**src/rtl/axi_lite_master.sv**
```systemverilog
// Single-outstanding AXI4-Lite initiator bridging a command/response port to AXI4-Lite.
// Define AXI_LITE_MASTER_CONCURRENT_AW_W_EN to issue AW and W together; default issues W after AW.
module axi_lite_master #(
  parameter int ADDR_WIDTH       = 8,
  parameter int DATA_WIDTH_BYTES = 4
) (
  input  logic                          clk,
  input  logic                          rst,
  input  logic                          cmd_valid,
  output logic                          cmd_ready,
  input  logic                          cmd_write,
  input  logic [ADDR_WIDTH-1:0]         cmd_addr,
  input  logic [DATA_WIDTH_BYTES*8-1:0] cmd_wdata,
  input  logic [DATA_WIDTH_BYTES-1:0]   cmd_wstrb,
  output logic                          rsp_valid,
  input  logic                          rsp_ready,
  output logic [DATA_WIDTH_BYTES*8-1:0] rsp_data,
  output logic [1:0]                    rsp_resp,
  output logic                          awvalid,
  output logic [ADDR_WIDTH-1:0]         awaddr,
  input  logic                          awready,
  output logic                          wvalid,
  output logic [DATA_WIDTH_BYTES*8-1:0] wdata,
  output logic [DATA_WIDTH_BYTES-1:0]   wstrb,
  input  logic                          wready,
  input  logic                          bvalid,
  input  logic [1:0]                    bresp,
  output logic                          bready,
  output logic                          arvalid,
  output logic [ADDR_WIDTH-1:0]         araddr,
  input  logic                          arready,
  input  logic                          rvalid,
  input  logic [DATA_WIDTH_BYTES*8-1:0] rdata,
  input  logic [1:0]                    rresp,
  output logic                          rready
);

  localparam int DW = DATA_WIDTH_BYTES * 8;

  typedef enum logic [2:0] {IDLE, WR_ADDR, WR_DATA, WR_RESP, RD_ADDR, RD_DATA, RSP} state_t;

  state_t                  state, state_n;
  logic                    cmd_ready_n, rsp_valid_n;
  logic [DW-1:0]           rsp_data_n;
  logic [1:0]              rsp_resp_n;
  logic                    awvalid_n, wvalid_n, bready_n, arvalid_n, rready_n;
  logic [ADDR_WIDTH-1:0]   awaddr_n, araddr_n;
  logic [DW-1:0]           wdata_n;
  logic [DATA_WIDTH_BYTES-1:0] wstrb_n;

`ifdef AXI_LITE_MASTER_CONCURRENT_AW_W_EN
  logic aw_done, w_done, aw_done_n, w_done_n;
  logic aw_hs, w_hs;
  assign aw_hs = awvalid & awready;
  assign w_hs  = wvalid & wready;
`endif

  // Every output is a register; the comb block only computes their next values.
  always_ff @(posedge clk or posedge rst) begin
    if (rst) begin
      state     <= IDLE;
      cmd_ready <= 1'b1;
      rsp_valid <= 1'b0;
      rsp_data  <= '0;
      rsp_resp  <= '0;
      awvalid   <= 1'b0;
      awaddr    <= '0;
      wvalid    <= 1'b0;
      wdata     <= '0;
      wstrb     <= '0;
      bready    <= 1'b0;
      arvalid   <= 1'b0;
      araddr    <= '0;
      rready    <= 1'b0;
`ifdef AXI_LITE_MASTER_CONCURRENT_AW_W_EN
      aw_done   <= 1'b0;
      w_done    <= 1'b0;
`endif
    end else begin
      state     <= state_n;
      cmd_ready <= cmd_ready_n;
      rsp_valid <= rsp_valid_n;
      rsp_data  <= rsp_data_n;
      rsp_resp  <= rsp_resp_n;
      awvalid   <= awvalid_n;
      awaddr    <= awaddr_n;
      wvalid    <= wvalid_n;
      wdata     <= wdata_n;
      wstrb     <= wstrb_n;
      bready    <= bready_n;
      arvalid   <= arvalid_n;
      araddr    <= araddr_n;
      rready    <= rready_n;
`ifdef AXI_LITE_MASTER_CONCURRENT_AW_W_EN
      aw_done   <= aw_done_n;
      w_done    <= w_done_n;
`endif
    end
  end

  always_comb begin
    state_n     = state;
    cmd_ready_n = cmd_ready;
    rsp_valid_n = rsp_valid;
    rsp_data_n  = rsp_data;
    rsp_resp_n  = rsp_resp;
    awvalid_n   = awvalid;
    awaddr_n    = awaddr;
    wvalid_n    = wvalid;
    wdata_n     = wdata;
    wstrb_n     = wstrb;
    bready_n    = bready;
    arvalid_n   = arvalid;
    araddr_n    = araddr;
    rready_n    = rready;
`ifdef AXI_LITE_MASTER_CONCURRENT_AW_W_EN
    aw_done_n   = aw_done;
    w_done_n    = w_done;
`endif
    case (state)
      IDLE: begin
        if (cmd_valid) begin
          cmd_ready_n = 1'b0;
          if (cmd_write) begin
            awaddr_n  = cmd_addr;
            wdata_n   = cmd_wdata;
            wstrb_n   = cmd_wstrb;
            awvalid_n = 1'b1;
`ifdef AXI_LITE_MASTER_CONCURRENT_AW_W_EN
            wvalid_n  = 1'b1;
            aw_done_n = 1'b0;
            w_done_n  = 1'b0;
`endif
            state_n   = WR_ADDR;
          end else begin
            araddr_n  = cmd_addr;
            arvalid_n = 1'b1;
            state_n   = RD_ADDR;
          end
        end
      end
      WR_ADDR: begin
`ifdef AXI_LITE_MASTER_CONCURRENT_AW_W_EN
        // Handshakes may land on the same or different edges; sticky flags cover both.
        if (aw_hs) awvalid_n = 1'b0;
        if (w_hs)  wvalid_n  = 1'b0;
        aw_done_n = aw_done | aw_hs;
        w_done_n  = w_done | w_hs;
        if (aw_done_n && w_done_n) begin
          bready_n = 1'b1;
          state_n  = WR_RESP;
        end
`else
        if (awready) begin
          awvalid_n = 1'b0;
          wvalid_n  = 1'b1;
          state_n   = WR_DATA;
        end
`endif
      end
      WR_DATA: begin
        if (wready) begin
          wvalid_n = 1'b0;
          bready_n = 1'b1;
          state_n  = WR_RESP;
        end
      end
      WR_RESP: begin
        if (bvalid) begin
          bready_n    = 1'b0;
          rsp_resp_n  = bresp;
          rsp_data_n  = '0;
          rsp_valid_n = 1'b1;
          state_n     = RSP;
        end
      end
      RD_ADDR: begin
        if (arready) begin
          arvalid_n = 1'b0;
          rready_n  = 1'b1;
          state_n   = RD_DATA;
        end
      end
      RD_DATA: begin
        if (rvalid) begin
          rready_n    = 1'b0;
          rsp_data_n  = rdata;
          rsp_resp_n  = rresp;
          rsp_valid_n = 1'b1;
          state_n     = RSP;
        end
      end
      RSP: begin
        if (rsp_ready) begin
          rsp_valid_n = 1'b0;
          cmd_ready_n = 1'b1;
          state_n     = IDLE;
        end
      end
      default: state_n = IDLE;
    endcase
  end

endmodule

```
**config.mk**
```make
export PLATFORM = ihp-sg13g2
export DESIGN_NAME = axi_lite_master
export DESIGN_NICKNAME = d
export VERILOG_FILES = /design/src/rtl/axi_lite_master.sv
export SDC_FILE = /design/constraint.sdc
export NUM_CORES = 1
export LEC_CHECK = 0
export BUFFER_PORTS_ARGS = -buffer_cell sg13g2_buf_2
export CORE_MARGIN = 30
export CORE_UTILIZATION = 47
export CTS_BUF_LIST = sg13g2_buf_2
export DETAILED_ROUTE_END_ITERATION = 8
export MAX_ROUTING_LAYER = Metal4
export PLACE_DENSITY_LB_ADDON = 0.3
export SYNTH_ARGS = -nofsm -noshare
export SYNTH_HDL_FRONTEND = slang
export SYNTH_SLANG_ARGS = --single-unit
```
**constraint.sdc**
```tcl
create_clock -name clk -period 2.7 [get_ports clk]
set_input_delay 0.135 -clock clk [delete_from_list [all_inputs] [get_ports clk]]
set_output_delay 0.135 -clock clk [all_outputs]
set_load 0.05 [all_outputs]
```
**ihp-sg13g2_excerpts/config.mk**
```make
# Some lines of ihp-sg13g2/config.mk
# A value set with ?= is a default, which the design's own settings replace.
export DONT_USE_CELLS += \
sg13g2_lgcp_1 \
sg13g2_sighold \
sg13g2_slgcp_1 \
sg13g2_dfrbp_2
export MIN_ROUTING_LAYER    ?= Metal2
export MAX_ROUTING_LAYER    ?= Metal5
```
**ihp-sg13g2_excerpts/tech.lef**
```lef
# Some lines of ihp-sg13g2/lef/sg13g2_tech.lef
LAYER Metal1
  TYPE ROUTING ;
  DIRECTION HORIZONTAL ;
  PITCH 0.42 ;
  WIDTH 0.16 ;
END Metal1
LAYER Metal2
  TYPE ROUTING ;
  DIRECTION VERTICAL ;
  PITCH 0.48 ;
  WIDTH 0.20 ;
END Metal2
LAYER Metal3
  TYPE ROUTING ;
  DIRECTION HORIZONTAL ;
  PITCH 0.42 ;
  WIDTH 0.20 ;
END Metal3
LAYER Metal4
  TYPE ROUTING ;
  DIRECTION VERTICAL ;
  PITCH 0.48 ;
  WIDTH 0.20 ;
END Metal4
LAYER Metal5
  TYPE ROUTING ;
  DIRECTION HORIZONTAL ;
  PITCH 0.42 ;
  WIDTH 0.20 ;
END Metal5
# Some lines of ihp-sg13g2/lef/sg13g2_stdcell.lef
SITE CoreSite
  CLASS CORE ;
  SIZE 0.48 BY 3.78 ;
END CoreSite
```
**ihp-sg13g2_excerpts/setRC.tcl**
```tcl
# Some lines of ihp-sg13g2/setRC.tcl
# kohm/um and pF/um, for estimates until the routed wires are extracted.
set_layer_rc -layer Metal2 -resistance 2.53519E-03 -capacitance 1.69121E-04
set_layer_rc -layer Metal3 -resistance 1.54329E-03 -capacitance 1.82832E-04
set_layer_rc -layer Metal4 -resistance 6.31424E-04 -capacitance 1.66454E-04
set_layer_rc -layer Metal5 -resistance 6.84051E-04 -capacitance 8.57431E-05
set_wire_rc -signal -resistance 2.07259E-03 -capacitance 1.73072E-04
set_wire_rc -clock -resistance 2.48603E-03 -capacitance 1.44812E-04
```
**ihp-sg13g2_excerpts/cells.lib**
```liberty
/* Parts of the Liberty data used for synthesis and timing (excerpt, values as in the source). It
   holds, for a selection of cell families, the type with the most instances after synthesis (run
   1). It also covers part of the worst setup path after layout (run 1). Some of that path's arcs
   have their delay table, with only the index points near the path's slews and loads. Of an arc's
   conditions, only those that set its delay on the path are kept. Everything else is left out. */
/* ihp-sg13g2/lib/sg13g2_stdcell_typ_1p20V_25C.lib */
library (sg13g2_stdcell_typ_1p20V_25C) {
  delay_model : table_lookup;
  capacitive_load_unit (1,pf);
  leakage_power_unit : "1pW";
  time_unit : "1ns";
  voltage_unit : "1V";
  input_threshold_pct_fall : 50;
  input_threshold_pct_rise : 50;
  nom_temperature : 25;
  nom_voltage : 1.2;
  output_threshold_pct_fall : 50;
  output_threshold_pct_rise : 50;
  slew_lower_threshold_pct_fall : 20;
  slew_lower_threshold_pct_rise : 20;
  slew_upper_threshold_pct_fall : 80;
  slew_upper_threshold_pct_rise : 80;
  operating_conditions (sg13g2_stdcell_typ_1p20V_25C) {
    process : 1;
    temperature : 25;
    voltage : 1.2;
  }
  lu_table_template (TIMING_DELAY_7x7ds1) {
    variable_1 : input_net_transition;
    variable_2 : total_output_net_capacitance;
  }
  cell (sg13g2_and3_1) {
    area : 12.7008;
    pin (X) {
      direction : "output";
      function : "(A*B*C)";
      timing () {
        related_pin : "C";
        timing_sense : positive_unate;
        timing_type : combinational;
        cell_rise (TIMING_DELAY_7x7ds1) {
          index_1 ("0.0966, 0.174");
          index_2 ("0.039, 0.0648");
          values ( \
            "0.252019, 0.323793", \
            "0.274508, 0.346346" \
          );
        }
      }
    }
    pin (A) {
      direction : "input";
      capacitance : 0.00253572;
      rise_capacitance : 0.0025286;
      fall_capacitance : 0.00254283;
    }
    pin (B) {
      direction : "input";
      capacitance : 0.00251441;
      rise_capacitance : 0.00255653;
      fall_capacitance : 0.00247229;
    }
    pin (C) {
      direction : "input";
      capacitance : 0.00252248;
      rise_capacitance : 0.00257661;
      fall_capacitance : 0.00246835;
    }
  }
  cell (sg13g2_buf_1) {
    area : 7.2576;
    pin (X) {
      direction : "output";
      function : "A";
      timing () {
        related_pin : "A";
        timing_sense : positive_unate;
        timing_type : combinational;
        cell_rise (TIMING_DELAY_7x7ds1) {
          index_1 ("0.174, 0.3294");
          index_2 ("0.0234, 0.039, 0.0648");
          values ( \
            "0.170779, 0.214343, 0.286279", \
            "0.202704, 0.246186, 0.317797" \
          );
        }
        cell_fall (TIMING_DELAY_7x7ds1) {
          index_1 ("0.0966, 0.174, 0.3294");
          index_2 ("0.0234, 0.039, 0.0648");
          values ( \
            "0.142136, 0.177085, 0.234525", \
            "0.163464, 0.198522, 0.256115", \
            "0.194589, 0.229552, 0.287209" \
          );
        }
      }
    }
    pin (A) {
      direction : "input";
      capacitance : 0.00226339;
      rise_capacitance : 0.00229273;
      fall_capacitance : 0.00223405;
    }
  }
  cell (sg13g2_dfrbpq_1) {
    area : 48.9888;
    cell_leakage_power : 510.516;
    pin (Q) {
      direction : "output";
      function : "IQ";
      timing () {
        related_pin : "CLK";
        timing_sense : non_unate;
        timing_type : rising_edge;
        cell_fall (TIMING_DELAY_7x7ds1) {
          index_1 ("0.0186, 0.0966");
          index_2 ("0.0234, 0.039, 0.0648");
          values ( \
            "0.209118, 0.243731, 0.300859", \
            "0.246853, 0.281603, 0.338701" \
          );
        }
      }
    }
    pin (CLK) {
      direction : "input";
      capacitance : 0.00276968;
      rise_capacitance : 0.00296935;
      fall_capacitance : 0.00253673;
    }
    pin (D) {
      direction : "input";
      capacitance : 0.00141962;
      rise_capacitance : 0.00140953;
      fall_capacitance : 0.00142972;
    }
    pin (RESET_B) {
      direction : "input";
      capacitance : 0.00508666;
      rise_capacitance : 0.00509659;
      fall_capacitance : 0.00507838;
    }
    ff (IQ,IQN) {
      clear : "RESET_B'";
      clocked_on : "CLK";
      next_state : "D";
    }
  }
  cell (sg13g2_inv_1) {
    area : 5.4432;
    cell_leakage_power : 63.0032;
    pin (Y) {
      direction : "output";
      function : "!(A)";
    }
    pin (A) {
      direction : "input";
      capacitance : 0.00286745;
      rise_capacitance : 0.0029192;
      fall_capacitance : 0.00281571;
    }
  }
  cell (sg13g2_mux2_1) {
    area : 18.144;
    cell_leakage_power : 246.339;
    pin (X) {
      direction : "output";
      function : "(!S*A0)+(S*A1)";
      timing () {
        related_pin : "S";
        timing_sense : negative_unate;
        timing_type : combinational;
        when : "(A0 * !A1)";
        cell_fall (TIMING_DELAY_7x7ds1) {
          index_1 ("0.0966, 0.174, 0.3294, 0.6408");
          index_2 ("0.001, 0.0234");
          values ( \
            "0.171992, 0.237997", \
            "0.193266, 0.259153", \
            "0.223782, 0.289763", \
            "0.268417, 0.334422" \
          );
        }
      }
    }
    pin (A0) {
      direction : "input";
      capacitance : 0.00278055;
      rise_capacitance : 0.00282301;
      fall_capacitance : 0.00273808;
    }
    pin (A1) {
      direction : "input";
      capacitance : 0.00288461;
      rise_capacitance : 0.0029269;
      fall_capacitance : 0.00284232;
    }
    pin (S) {
      direction : "input";
      capacitance : 0.00505031;
      rise_capacitance : 0.00509659;
      fall_capacitance : 0.00500403;
    }
  }
  cell (sg13g2_nor2b_1) {
    area : 9.072;
    pin (Y) {
      direction : "output";
      function : "!(A+!B_N)";
      timing () {
        related_pin : "A";
        timing_sense : negative_unate;
        timing_type : combinational;
        cell_rise (TIMING_DELAY_7x7ds1) {
          index_1 ("0.0186, 0.0966");
          index_2 ("0.001, 0.0234");
          values ( \
            "0.035322, 0.168088", \
            "0.0582541, 0.20336" \
          );
        }
      }
    }
    pin (A) {
      direction : "input";
      capacitance : 0.00292348;
      rise_capacitance : 0.00299738;
      fall_capacitance : 0.00284958;
    }
    pin (B_N) {
      direction : "input";
      capacitance : 0.00226593;
      rise_capacitance : 0.00229613;
      fall_capacitance : 0.00223574;
    }
  }
}
```
Word level (Yosys, flattened, before mapping). Index checks and enable logic that the tools add are counted.

Flip-flop bits (word level): 96. Input port bits: 90. Output and inout bits: 93. Logic and storage cells: 89.

Eq/ne operators: 15. Multiplexer cells: 39. Bitwise operators: 1. Reduce and logical (&&, ||, !) cells: 20.

Operators by type and width (number): $mux W32 (2); $pmux W32 S2 (1); $mux W3 (8); $pmux W3 S7 (1); $reduce_and A3 Y1 (7); $ne A2 B2 Y1 const B (9); $mux W1 (17); $reduce_bool A2 Y1 (7); $pmux W1 S2 (6); $reduce_and A4 Y1 (3); $eq A3 B3 Y1 const B (3); $reduce_and A7 Y1 (1); $eq A3 B2 Y1 const B (2); $mux W2 (2); $pmux W2 S2 (1); $eq A3 B1 Y1 const B (1); $logic_not A3 Y1 (1); $pmux W1 S3 (1); $reduce_bool A3 Y1 (1); $not A1 Y1 (1).

Logic depth before layout (Yosys ltp). Gate-level depths: netlist (run 1).

Word-level depth: 3. Depth in mapped cells: 6. Depth with buffers taken out: 4.

Worst setup path before layout (run 1). No wires, ideal clock.

Path type: reg2reg. Start point: register state[2]. End point: register rsp_resp[0]. Library setup time: 123 ps. Arrival: 863 ps. Data required time: 2577 ps. Slack: 1714 ps. Cell stages (with the launch flop): 6. Buffers on the path: 1. Period minus slack after synthesis: 986 ps. Cells stage by stage: dfrbpq_1 -> buf_4 -> inv_1 -> nor2_2 -> mux2_1 -> mux2_1.

Word-level cells in the longest chain between the ends: 3. Elaborated cells on any way between the ends: 7. Those cells by class: eq/ne (4); mux (1); reduce/logical (2).

RTL lines: from (decl) (RTL line 42) `state_t state, state_n;`; from (signal assigned) (RTL line 80) `state <= state_n;`; $eq A3 B3 Y1 / $eq A3 B2 Y1 (equally long branches) (RTL line 120) `case (state)`; $ne A2 B2 Y1 (no source line) / $reduce_bool A2 Y1 (equally long branches); $reduce_and A3 Y1 (no source line); to (signal assigned) (RTL line 84) `rsp_resp <= rsp_resp_n;`; to (decl) (RTL line 18) `output logic [1:0] rsp_resp,`.

Parallel ways exist; a longest one is shown, timed or not. A chain may end at the register's enable or synchronous reset.

Worst setup path after layout (run 1).
Start point: register state[2]. End point: register wdata[4].

Word-level cells in the longest chain between the ends: 2.

RTL lines: $logic_not A3 Y1 (RTL line 120); $reduce_and A3 Y1 (no source line); to (signal assigned) (RTL line 88) `wdata <= wdata_n;`; to (decl) (RTL line 23) `output logic [DATA_WIDTH_BYTES*8-1:0] wdata,`.

Every way passes these cells.

Cells and area after synthesis (run 1), for the excerpt's cell types.
Cells by type: dfrbpq_1 (number 96, area 4702.9 um^2); mux2_1 (number 60, area 1088.6 um^2); inv_1 (number 38, area 206.8 um^2); nor2b_1 (number 3, area 27.2 um^2); and3_1 (number 1, area 12.7 um^2); buf_1 (number 1, area 7.3 um^2); other types (18) (number 134, area 1458.7 um^2); total (number 333, area 7504.3 um^2).

Worst setup path after layout (run 1), arc by arc. Extracted parasitics: loads include the wires, and delays are computed at the effective capacitance, not at the whole load.

Path type: reg2reg. Clock arrival at the launching flip-flop: 0.3228 ns.

Arcs: dfrbpq_1 (timing arc CLK -> Q, edge in and out rise -> fall, wire delay to the input 0.0000 ns, input transition 0.0734 ns, load 0.0338 pF, arc delay 0.2586 ns, arrival at the output 0.5814 ns); buf_1 (timing arc A -> X, edge in and out fall -> fall, wire delay to the input 0.0001 ns, input transition 0.1089 ns, load 0.0257 pF, arc delay 0.1506 ns, arrival at the output 0.7322 ns); nor2b_1 (timing arc A -> Y, edge in and out fall -> rise, wire delay to the input 0.0002 ns, input transition 0.0863 ns, load 0.0144 pF, arc delay 0.1411 ns, arrival at the output 0.8735 ns); and3_1 (timing arc C -> X, edge in and out rise -> rise, wire delay to the input 0.0001 ns, input transition 0.1400 ns, load 0.0417 pF, arc delay 0.2716 ns, arrival at the output 1.1452 ns); buf_1 (timing arc A -> X, edge in and out rise -> rise, wire delay to the input 0.0010 ns, input transition 0.1780 ns, load 0.0415 pF, arc delay 0.2219 ns, arrival at the output 1.3681 ns); buf_1 (timing arc A -> X, edge in and out rise -> rise, wire delay to the input 0.0003 ns, input transition 0.1746 ns, load 0.0537 pF, arc delay 0.2552 ns, arrival at the output 1.6236 ns); mux2_1 (timing arc S -> X, edge in and out rise -> fall, wire delay to the input 0.0008 ns, input transition 0.2235 ns, load 0.0036 pF, arc delay 0.2105 ns, arrival at the output 1.8349 ns).

Arrival: 1.8350 ns. Data required time: 2.9129 ns. Slack: 1.0779 ns.

==> results of run 1 <==
## final cells by class
type                    instances  area [µm²]
repair buffers                306        3286
clock buffers                  17       154.2
flip-flops and latches         96        4703
fillers                       710        5157
inverters                      38       206.8
multi-input cells             180        2181
## worst register-to-register path, delay by kind of cell (launching register included)
kind | cells | stage delay [ps]
buffers and inverters | 3 | 630
flip-flops | 1 | 260
multiplexers | 1 | 210
AND/OR/NAND/NOR | 2 | 410
## what timing repair did
action,4_1_cts,5_1_grt
setup endpoints to repair,0,0
hold buffers,77,4
endpoints found under the hold margin,85,5
## routing by layer
metal / vias to the layer above / share of wire (%) / track usage, %
Metal1: 1811 / - / -
Metal2: 1674 / 60 / 21.35
Metal3: 71 / 38 / 10.34
Metal4: 0 / 2.5 / 0.1161
Metal5: - / 0 / -
## worst max-delay path by stage
stage                                    start               endpoint  slack, ps  depth (start not counted)
final                     state[2]$_DFFE_PP0P_   wdata[4]$_DFFE_PP0P_       1080                          6
after detailed placement  state[2]$_DFFE_PP0P_   wdata[4]$_DFFE_PP0P_       1100                          6
after CTS                 state[2]$_DFFE_PP0P_   wdata[4]$_DFFE_PP0P_       1080                          6
after floorplan                            rst  araddr[0]$_DFFE_PP0P_        700                          1
after global routing      state[2]$_DFFE_PP0P_   wdata[4]$_DFFE_PP0P_        960                          6
after global placement    state[2]$_DFFE_PP0P_  wdata[10]$_DFFE_PP0P_       1170                          6
## registers in the layout, summed over array words and instances (netlist names), 2 cells and up
| name | count |
|---|---|
| rsp_data | 32 |
| wdata | 32 |
| araddr | 8 |
| awaddr | 8 |
| wstrb | 4 |
| state | 3 |
| rsp_resp | 2 |
## power groups by stage
stage	Combinational (mW)	Sequential, mW	Clock [mW]
final	2.57	3.09	0.414
after global routing	2.72	3.14	0.470
after CTS	2.58	3.08	0.430
after detailed placement	2.50	3.13	0
after global placement	2.49	3.11	0
after floorplan	0.751	4.16	0
## Yosys cell counts
cell type,count
and3_1,1
or2_1,1
nor2_1,11
dfrbpq_1,96
nor4_1,2
nand2_2,1
nor2b_1,3
buf_4,2
nand2_1,5
a21oi_2,1
buf_1,1
a22oi_1,1
nand3_1,33
nor2_2,1
nor3_1,3
a21oi_1,13
inv_1,38
o21ai_1,37
or3_1,1
mux2_1,60
and2_1,2
nand2b_1,1
nand3b_1,3
buf_8,16
## cells by family (layout without fill, tap and decap cells)
group	after synthesis	count (layout)	share of synthesized area (%)
mux	60	60	14.51
buf+inv	57	361	8.269
simple gates	68	68	8.172
compound gates	52	52	6.383
flops	96	96	62.67
==> flow_summary.toml, run 1 <==
[outcome]
status = "finished with violations"
violations = "max-fanout violations"

[worst_setup_path]
regToRegStartpoint = "state[2]$_DFFE_PP0P_"
critical-path-top-delay-family = "buffers and inverters"
cp_max_fo = 8
cp_cell_sequence = "buf_1, nor2b_1, and3_1, buf_1, buf_1, mux2_1"
slowest_stage = "and3_1"
crit_arrival_ps = 1830
cpPeakStageDelay_ps = 270
reg2reg_depth = 6
r2r_slack_ps = 1080
cp-end-kind = "flop"
cpMostUsedCell = "buf_1"
cp-start-kind = "flop"
required_ps = 2910
crit_buf_inv = 3
reg2reg_to = "wdata[4]$_DFFE_PP0P_"
critPathKind = "flop to flop"

[final_layout]
final_common_cell = "buf_2"
final_cell_mix = "buf_2, dfrbpq_1, dlygate4sd3_1"
syn_to_final_growth_pct = 40.33
layout.nets = 729
antennaDiodeCount = 0
final_cells = 637
fin_util_pct = 67.13
design_area_um2 = 10530
drive_above_1_share_pct = 31.71

[sta]
setup_viol = 0
rsz0062_at_grt = "no"
fmax_mhz = 616.5
fin_tns_setup_ps = 0
period_minus_slack_ps = 1622
drv_slew = 0
relSlewSlack_pct = 90.19
drv_fanout = 1
tightest_slew_ps = 246.0
finalClockSkew_ps = 9.678
setup_ws_ps = 1078
holdWs_ps = 55.81
hold_viol = 0
period_share_pct = 60.08

[power]
switchingPower_mw = 2.244
pwr-share-clk_pct = 6.8
p_leak_nw = 411.2
share_seq_of_total_power_pct = 50.9
max-vdd-ir-drop_v = 0.005661
swShare_pct = 36.96
total_power_mw = 6.072
p_int_mw = 3.828
combPwrFrac_pct = 42.3
p_per_area_nw_per_um2 = 576.6

[global_routing]
antenna_found_initial = 0
grt_use_total_pct = 10.58
grt_pass1_vias = 3743
grt-ovfl-total = 0
grt_max_degree = 17
grt_pass1_wl_mm = 28.85

[job]
drv_cap = 0

[clock_network]
ctsResizeCount = 0
clockBufferDepth = 2
htreeDepth = 4
clock_sinks = 96
cts.clk_slew.worst_paths_ps = 70
clk_latency_ps = 320
clockRootBuffer = "buf_2"
numCtsBuffers = 17
postCtsSetupRepairBufs = 0
cts_tree = "built"

[detailed_routing]
via_count = 3556
wl_metal4_um = 509
routed_wl_mm = 20.31
dr.first_iter.drc_count = 191
drcViolationCount = 0
viasPerCell = 5.582
wl_metal3_mm = 7.652
detail_route.first_pass.iterations = 4
postRouteAntennaNets = 0
routedLengthmetal2_mm = 12.15
wl_per_cell_um = 31.88

[synthesis]
syn-num-nets = 423
ys_warn_count = 1
synth_top_area_share_pct = 62.67
yosys.area.top_type = "dfrbpq_1"
ys_seq_area_share_pct = 62.67
syn_area_per_cell_um2 = 22.54
synth_cells = 333
netlist_area_um2 = 7504
ys_types = 24
ys_top_cells_by_area = "dfrbpq_1, mux2_1, buf_8"
synth-seq-cells = 96

[worst_hold_path]
hold_start = "rsp_ready"
whs_path_depth = 4
worstHoldEndpoint = "state[1]$_DFFE_PP0P_"
holdCritPathClass = "primary input to flop"

[place]
place_area_um2 = 9054
gp_congestion = 0.6980
pre_cts_ws_ps = 1102
io_buffers = 182
dp_cells = 539
hpwl_mm = 15.07

[floorplan]
die_w_um = 186.4
fp.coreArea_um2 = 15690
die_y_um = 186.4
taps = 0
die_area_um2 = 34730
initial_core_util_pct = 47.84
io_pins = 183
rows = 33
(Power assumes the default switching activity.)
==> run 2, diff against run 1 <==
- ABC_AREA: not set -> 1
- clock period: 2.7 -> 1.6 ns (I/O delays scaled with it)
==> flow_summary.toml, run 2 <==
[detailed_routing]
viasPerCell = 5.489
wl_metal3_mm = 8.648
detail_route.first_pass.iterations = 4
postRouteAntennaNets = 0
dr.first_iter.drc_count = 138
via_count = 3793
wl_per_cell_um = 30.67
routedLengthmetal2_mm = 11.94
drcViolationCount = 0
wl_metal4_um = 613
routed_wl_mm = 21.20

[clock_network]
htreeDepth = 4
ctsResizeCount = 0
numCtsBuffers = 17
clk_latency_ps = 340
clockRootBuffer = "buf_2"
hold_buffers = 86
postCtsSetupRepairBufs = 0
clock_sinks = 96
cts_tree = "built"
clockBufferDepth = 2
cts.clk_slew.worst_paths_ps = 80

[global_routing]
grt-ovfl-total = 0
grt_use_total_pct = 11.35
grt_pass1_vias = 3988
antenna_found_initial = 0
grt_max_degree = 17
grt_pass1_wl_mm = 30.28

[place]
io_buffers = 182
hpwl_mm = 15.89
gp_congestion = 0.7028
dp_cells = 585

[floorplan]
fp.coreArea_um2 = 15040
rows = 32
die_y_um = 184.6
initial_core_util_pct = 48.53
die_w_um = 184.6
die_area_um2 = 34080
taps = 0
io_pins = 183

[synthesis]
syn_area_per_cell_um2 = 19.62
synth_cells = 372
synth_common_cells = "nand2_1, dfrbpq_1, o21ai_1"
ys_types = 22
synth_most_common_cell = "nand2_1"
ys_warn_count = 1
synth_top_area_share_pct = 64.45
netlist_area_um2 = 7298
syn-num-nets = 462
ys_seq_area_share_pct = 64.45
ys_top_cells_by_area = "dfrbpq_1, nand2_1, mux2_1"
synth-seq-cells = 96
yosys.area.top_type = "dfrbpq_1"
synth_ff_type = "dfrbpq_1"

[worst_hold_path]
worstHoldEndpoint = "araddr[1]$_DFFE_PP0P_"
whs_path_depth = 3
holdCritPathClass = "primary input to flop"
hold_start = "cmd_valid"

[sta]
rsz0062_at_grt = "no"
drv_slew = 0
hold_viol = 0
finalClockSkew_ps = 14.23
setup_viol = 0
drv_fanout = 1
tightest_slew_ps = 326.1
period_minus_slack_ps = 1430
period_share_pct = 89.40
fin_tns_setup_ps = 0
relSlewSlack_pct = 86.99
fmax_mhz = 699.1

[worst_setup_path]
slowest_stage = "dfrbpq_1"
r2r_slack_ps = 170
regToRegStartpoint = "state[2]$_DFFE_PP0P_"
critPathKind = "flop to flop"
required_ps = 1810
cp_cell_sequence = "inv_2, nor2_2, nand2_2, buf_1, inv_1, buf_4, buf_1, nand2_1, o21ai_1"
cp_max_fo = 8
reg2reg_depth = 9
cpMostUsedCell = "buf_1"
reg2reg_to = "rsp_data[21]$_DFFE_PP0P_"
crit_arrival_ps = 1640
cp-start-kind = "flop"
cp-end-kind = "flop"
cpPeakStageDelay_ps = 300

[power]
max-vdd-ir-drop_v = 0.02813
switchingPower_mw = 3.927
p_per_area_nw_per_um2 = 962.6
combPwrFrac_pct = 42.5
p_leak_nw = 361.9
swShare_pct = 37.99
share_seq_of_total_power_pct = 50.7
pwr-share-clk_pct = 6.8
p_int_mw = 6.409

[outcome]
status = "finished with violations"
violations = "max-fanout violations"

[final_layout]
drive_above_1_share_pct = 30.39
final_common_cell = "buf_2"
antennaDiodeCount = 0
final_cell_mix = "buf_2, nand2_1, dfrbpq_1"
fillers = 649
syn_to_final_growth_pct = 47.14
top_regs = "rsp_data x32, wdata x32"
final_cells = 691
layout.nets = 783

[job]
drv_cap = 0
run 2: final cells by class:
type / instances / area (µm²) / area share, %
multi-input cells: 231 / 2252 / 20.97
flip-flops and latches: 96 / 4703 / 43.80
clock buffers: 17 / 154.2 / 1.436
repair buffers: 322 / 3489 / 32.49
inverters: 25 / 139.7 / 1.301
run 2: logic make-up after synthesis:
family	after synthesis	share of synthesized area, %
flops	96	64.45
buf+inv	45	4.699
simple gates	134	14.27
mux	36	8.951
compound gates	61	7.633
run 2: worst max path at each step:
stage | start | end | slack, ps
after detailed placement | state[2]$_DFFE_PP0P_ | rsp_data[21]$_DFFE_PP0P_ | 240
after global routing | state[2]$_DFFE_PP0P_ | rsp_data[21]$_DFFE_PP0P_ | 50
after global placement | state[2]$_DFFE_PP0P_ | rsp_data[20]$_DFFE_PP0P_ | 330
final | state[2]$_DFFE_PP0P_ | rsp_data[21]$_DFFE_PP0P_ | 170
after CTS | state[2]$_DFFE_PP0P_ | rsp_data[21]$_DFFE_PP0P_ | 200
after floorplan | rst | araddr[0]$_DFFE_PP0P_ | 470
run 2: per-layer routing:
layer / global-route usage (%) / share of wire [%] / up-vias
Metal3: 11.93 / 41 / 86
Metal4: 0.2864 / 2.9 / 0
Metal2: 21.69 / 56 / 1774
Metal1: - / - / 1933
Metal5: - / 0 / -
run 2: power by group through the flow:
| stage | sequential, mW | combinational [mW] | clock (mW) |
|---|---|---|---|
| final | 5.24 | 4.40 | 0.701 |
| after global placement | 5.25 | 4.17 | 0 |
| after detailed placement | 5.28 | 4.23 | 0 |
| after CTS | 5.21 | 4.40 | 0.722 |
| after floorplan | 7.00 | 1.09 | 0 |
| after global routing | 5.31 | 4.66 | 0.798 |
run 2: worst max-delay path: cells and delay by family, from the launching register on:
family | cells | cell delay, ps
AOI/OAI and AO/OA | 1 | 110
buffers and inverters | 5 | 630
DFF | 1 | 300
and+or+nand+nor | 3 | 250
run 2: through the flow:
stage	utilization (%)	hold slack, ps	instance area [µm²]	setup WS (ps)	power [mW]
after detailed placement	60.71	262.4	9130	238.8	9.507
after floorplan	-	188.9	7299	473.4	8.095
final	71.40	63.38	10740	169.6	10.34
after global routing	71.40	23.61	10740	47.35	10.77
after CTS	71.08	4.001	10690	198.9	10.34
after global placement	60.67	255.1	9123	331.3	9.420
==> run 3, diff against run 2 <==
- BUFFER_PORTS_ARGS: -buffer_cell sg13g2_buf_2 -> not set
- CORE_UTILIZATION: 47 -> 62
- DONT_BUFFER_PORTS: not set -> 1
==> flow_summary.toml, run 3 (synthesis gave the netlist of run 2 again) <==
[final_layout]
final_common_cell = "nand2_1"
fillers = 385
fin_util_pct = 79.89
drive_above_1_share_pct = 4.501
regArea_um2 = 4703
top_regs = "rsp_data x32, wdata x32"
design_area_um2 = 9132
final_cell_mix = "nand2_1, dfrbpq_1, dlygate4sd3_1"
antennaDiodeCount = 0
syn_to_final_growth_pct = 25.14
final_cells = 511
multi_input_comb_area_um2 = 2252
layout.nets = 603

[sta]
period_share_pct = 86.92
setup_viol = 0
finalClockSkew_ps = 7.885
drv_fanout = 1
hold_viol = 0
fin_tns_setup_ps = 0
period_minus_slack_ps = 1391
holdWs_ps = 29.52
setup_ws_ps = 209.2
drv_slew = 0
rsz0062_at_grt = "no"
fmax_mhz = 719.0
relSlewSlack_pct = 88.52
tightest_slew_ps = 287.9

[place]
pre_cts_ws_ps = 284.2
gp_congestion = 0.7531
io_buffers = 0
hpwl_mm = 13.84
dp_cells = 400
place_area_um2 = 7443

[global_routing]
antenna_found_initial = 0
grt-ovfl-total = 0
grt_use_total_pct = 12.81
grt_pass1_vias = 3335
grt_max_degree = 17
grt_pass1_wl_mm = 27.86

[power]
share_seq_of_total_power_pct = 76.4
pwr-share-clk_pct = 7.2
combPwrFrac_pct = 16.4
p_per_area_nw_per_um2 = 1045
p_leak_nw = 226.8
max-vdd-ir-drop_v = 0.009412
total_power_mw = 9.545
switchingPower_mw = 3.737
swShare_pct = 39.15
p_int_mw = 5.808

[clock_network]
clockRootBuffer = "buf_2"
clk_latency_ps = 340
ctsResizeCount = 0
htreeDepth = 4
cts_tree = "built"
postCtsSetupRepairBufs = 0
cts.clk_slew.worst_paths_ps = 70
numCtsBuffers = 17
clock_sinks = 96
hold_buffers = 93
clockBufferDepth = 2

[worst_setup_path]
cp-start-kind = "flop"
crit_arrival_ps = 1600
required_ps = 1810
critPathKind = "flop to flop"
cp_max_fo = 8
cp-end-kind = "flop"

[detailed_routing]
wl_per_cell_um = 38.29
detail_route.first_pass.iterations = 4
viasPerCell = 6.370
wl_metal4_um = 602
via_count = 3255
routed_wl_mm = 19.57
postRouteAntennaNets = 0
wl_metal3_mm = 8.148
dr.first_iter.drc_count = 219
drcViolationCount = 0
routedLengthmetal2_mm = 10.81

[floorplan]
fp.coreArea_um2 = 11430
die_w_um = 168.5
taps = 0
io_pins = 183
die_area_um2 = 28390
rows = 28
initial_core_util_pct = 63.84
die_y_um = 168.5

[outcome]
status = "finished with violations"
violations = "max-fanout violations"

[job]
drv_cap = 0

[worst_hold_path]
holdCritPathClass = "primary input to flop"
## run 3: power groups by stage
stage / clock [mW] / sequential (mW) / combinational, mW
after floorplan: 0 / 7.00 / 1.09
after global routing: 0.786 / 7.41 / 1.73
after global placement: 0 / 7.38 / 1.22
final: 0.688 / 7.29 / 1.57
after detailed placement: 0 / 7.39 / 1.29
after CTS: 0.691 / 7.33 / 1.50
## run 3: worst max-delay path: stages (launching register included)
cell and delay, ps:
dfrbpq_1 300, inv_2 80, nor2_2 90, nand2_2 120, inv_1 170, buf_1 180, buf_1 150, nand2_1 70
o21ai_1 100
## run 3: cell type report
cell class,instances,share of cell area (%)
inverter,25,1.530
multi-input combinational,231,24.66
sequential,96,51.50
clock buffer,17,1.689
timing repair buffer,142,20.62
## run 3: final timing paths
check / startpoint / endpoint / slack, ps / depth (start not counted)
max in group asynchronous: rst / cmd_ready$_DFFE_PP1P_ / 730 / 4
min in group asynchronous: rst / wdata[28]$_DFFE_PP0P_ / 330 / 2
worst min register to register: state[1]$_DFFE_PP0P_ / state[1]$_DFFE_PP0P_ / 400 / 2
worst max-delay path: state[2]$_DFFE_PP0P_ / rsp_data[17]$_DFFE_PP0P_ / 210 / 8
worst min-delay path: cmd_valid / cmd_ready$_DFFE_PP1P_ / 30 / 3
worst max register to register: state[2]$_DFFE_PP0P_ / rsp_data[17]$_DFFE_PP0P_ / 210 / 8
## run 3: metal layers
| metal | GRT usage, % | vias up | share of wire, % |
|---|---|---|---|
| Metal5 | - | - | 0 |
| Metal4 | 0.2365 | 0 | 3.1 |
| Metal3 | 13.38 | 104 | 42 |
| Metal2 | 24.64 | 1579 | 55 |
| Metal1 | - | 1572 | - |
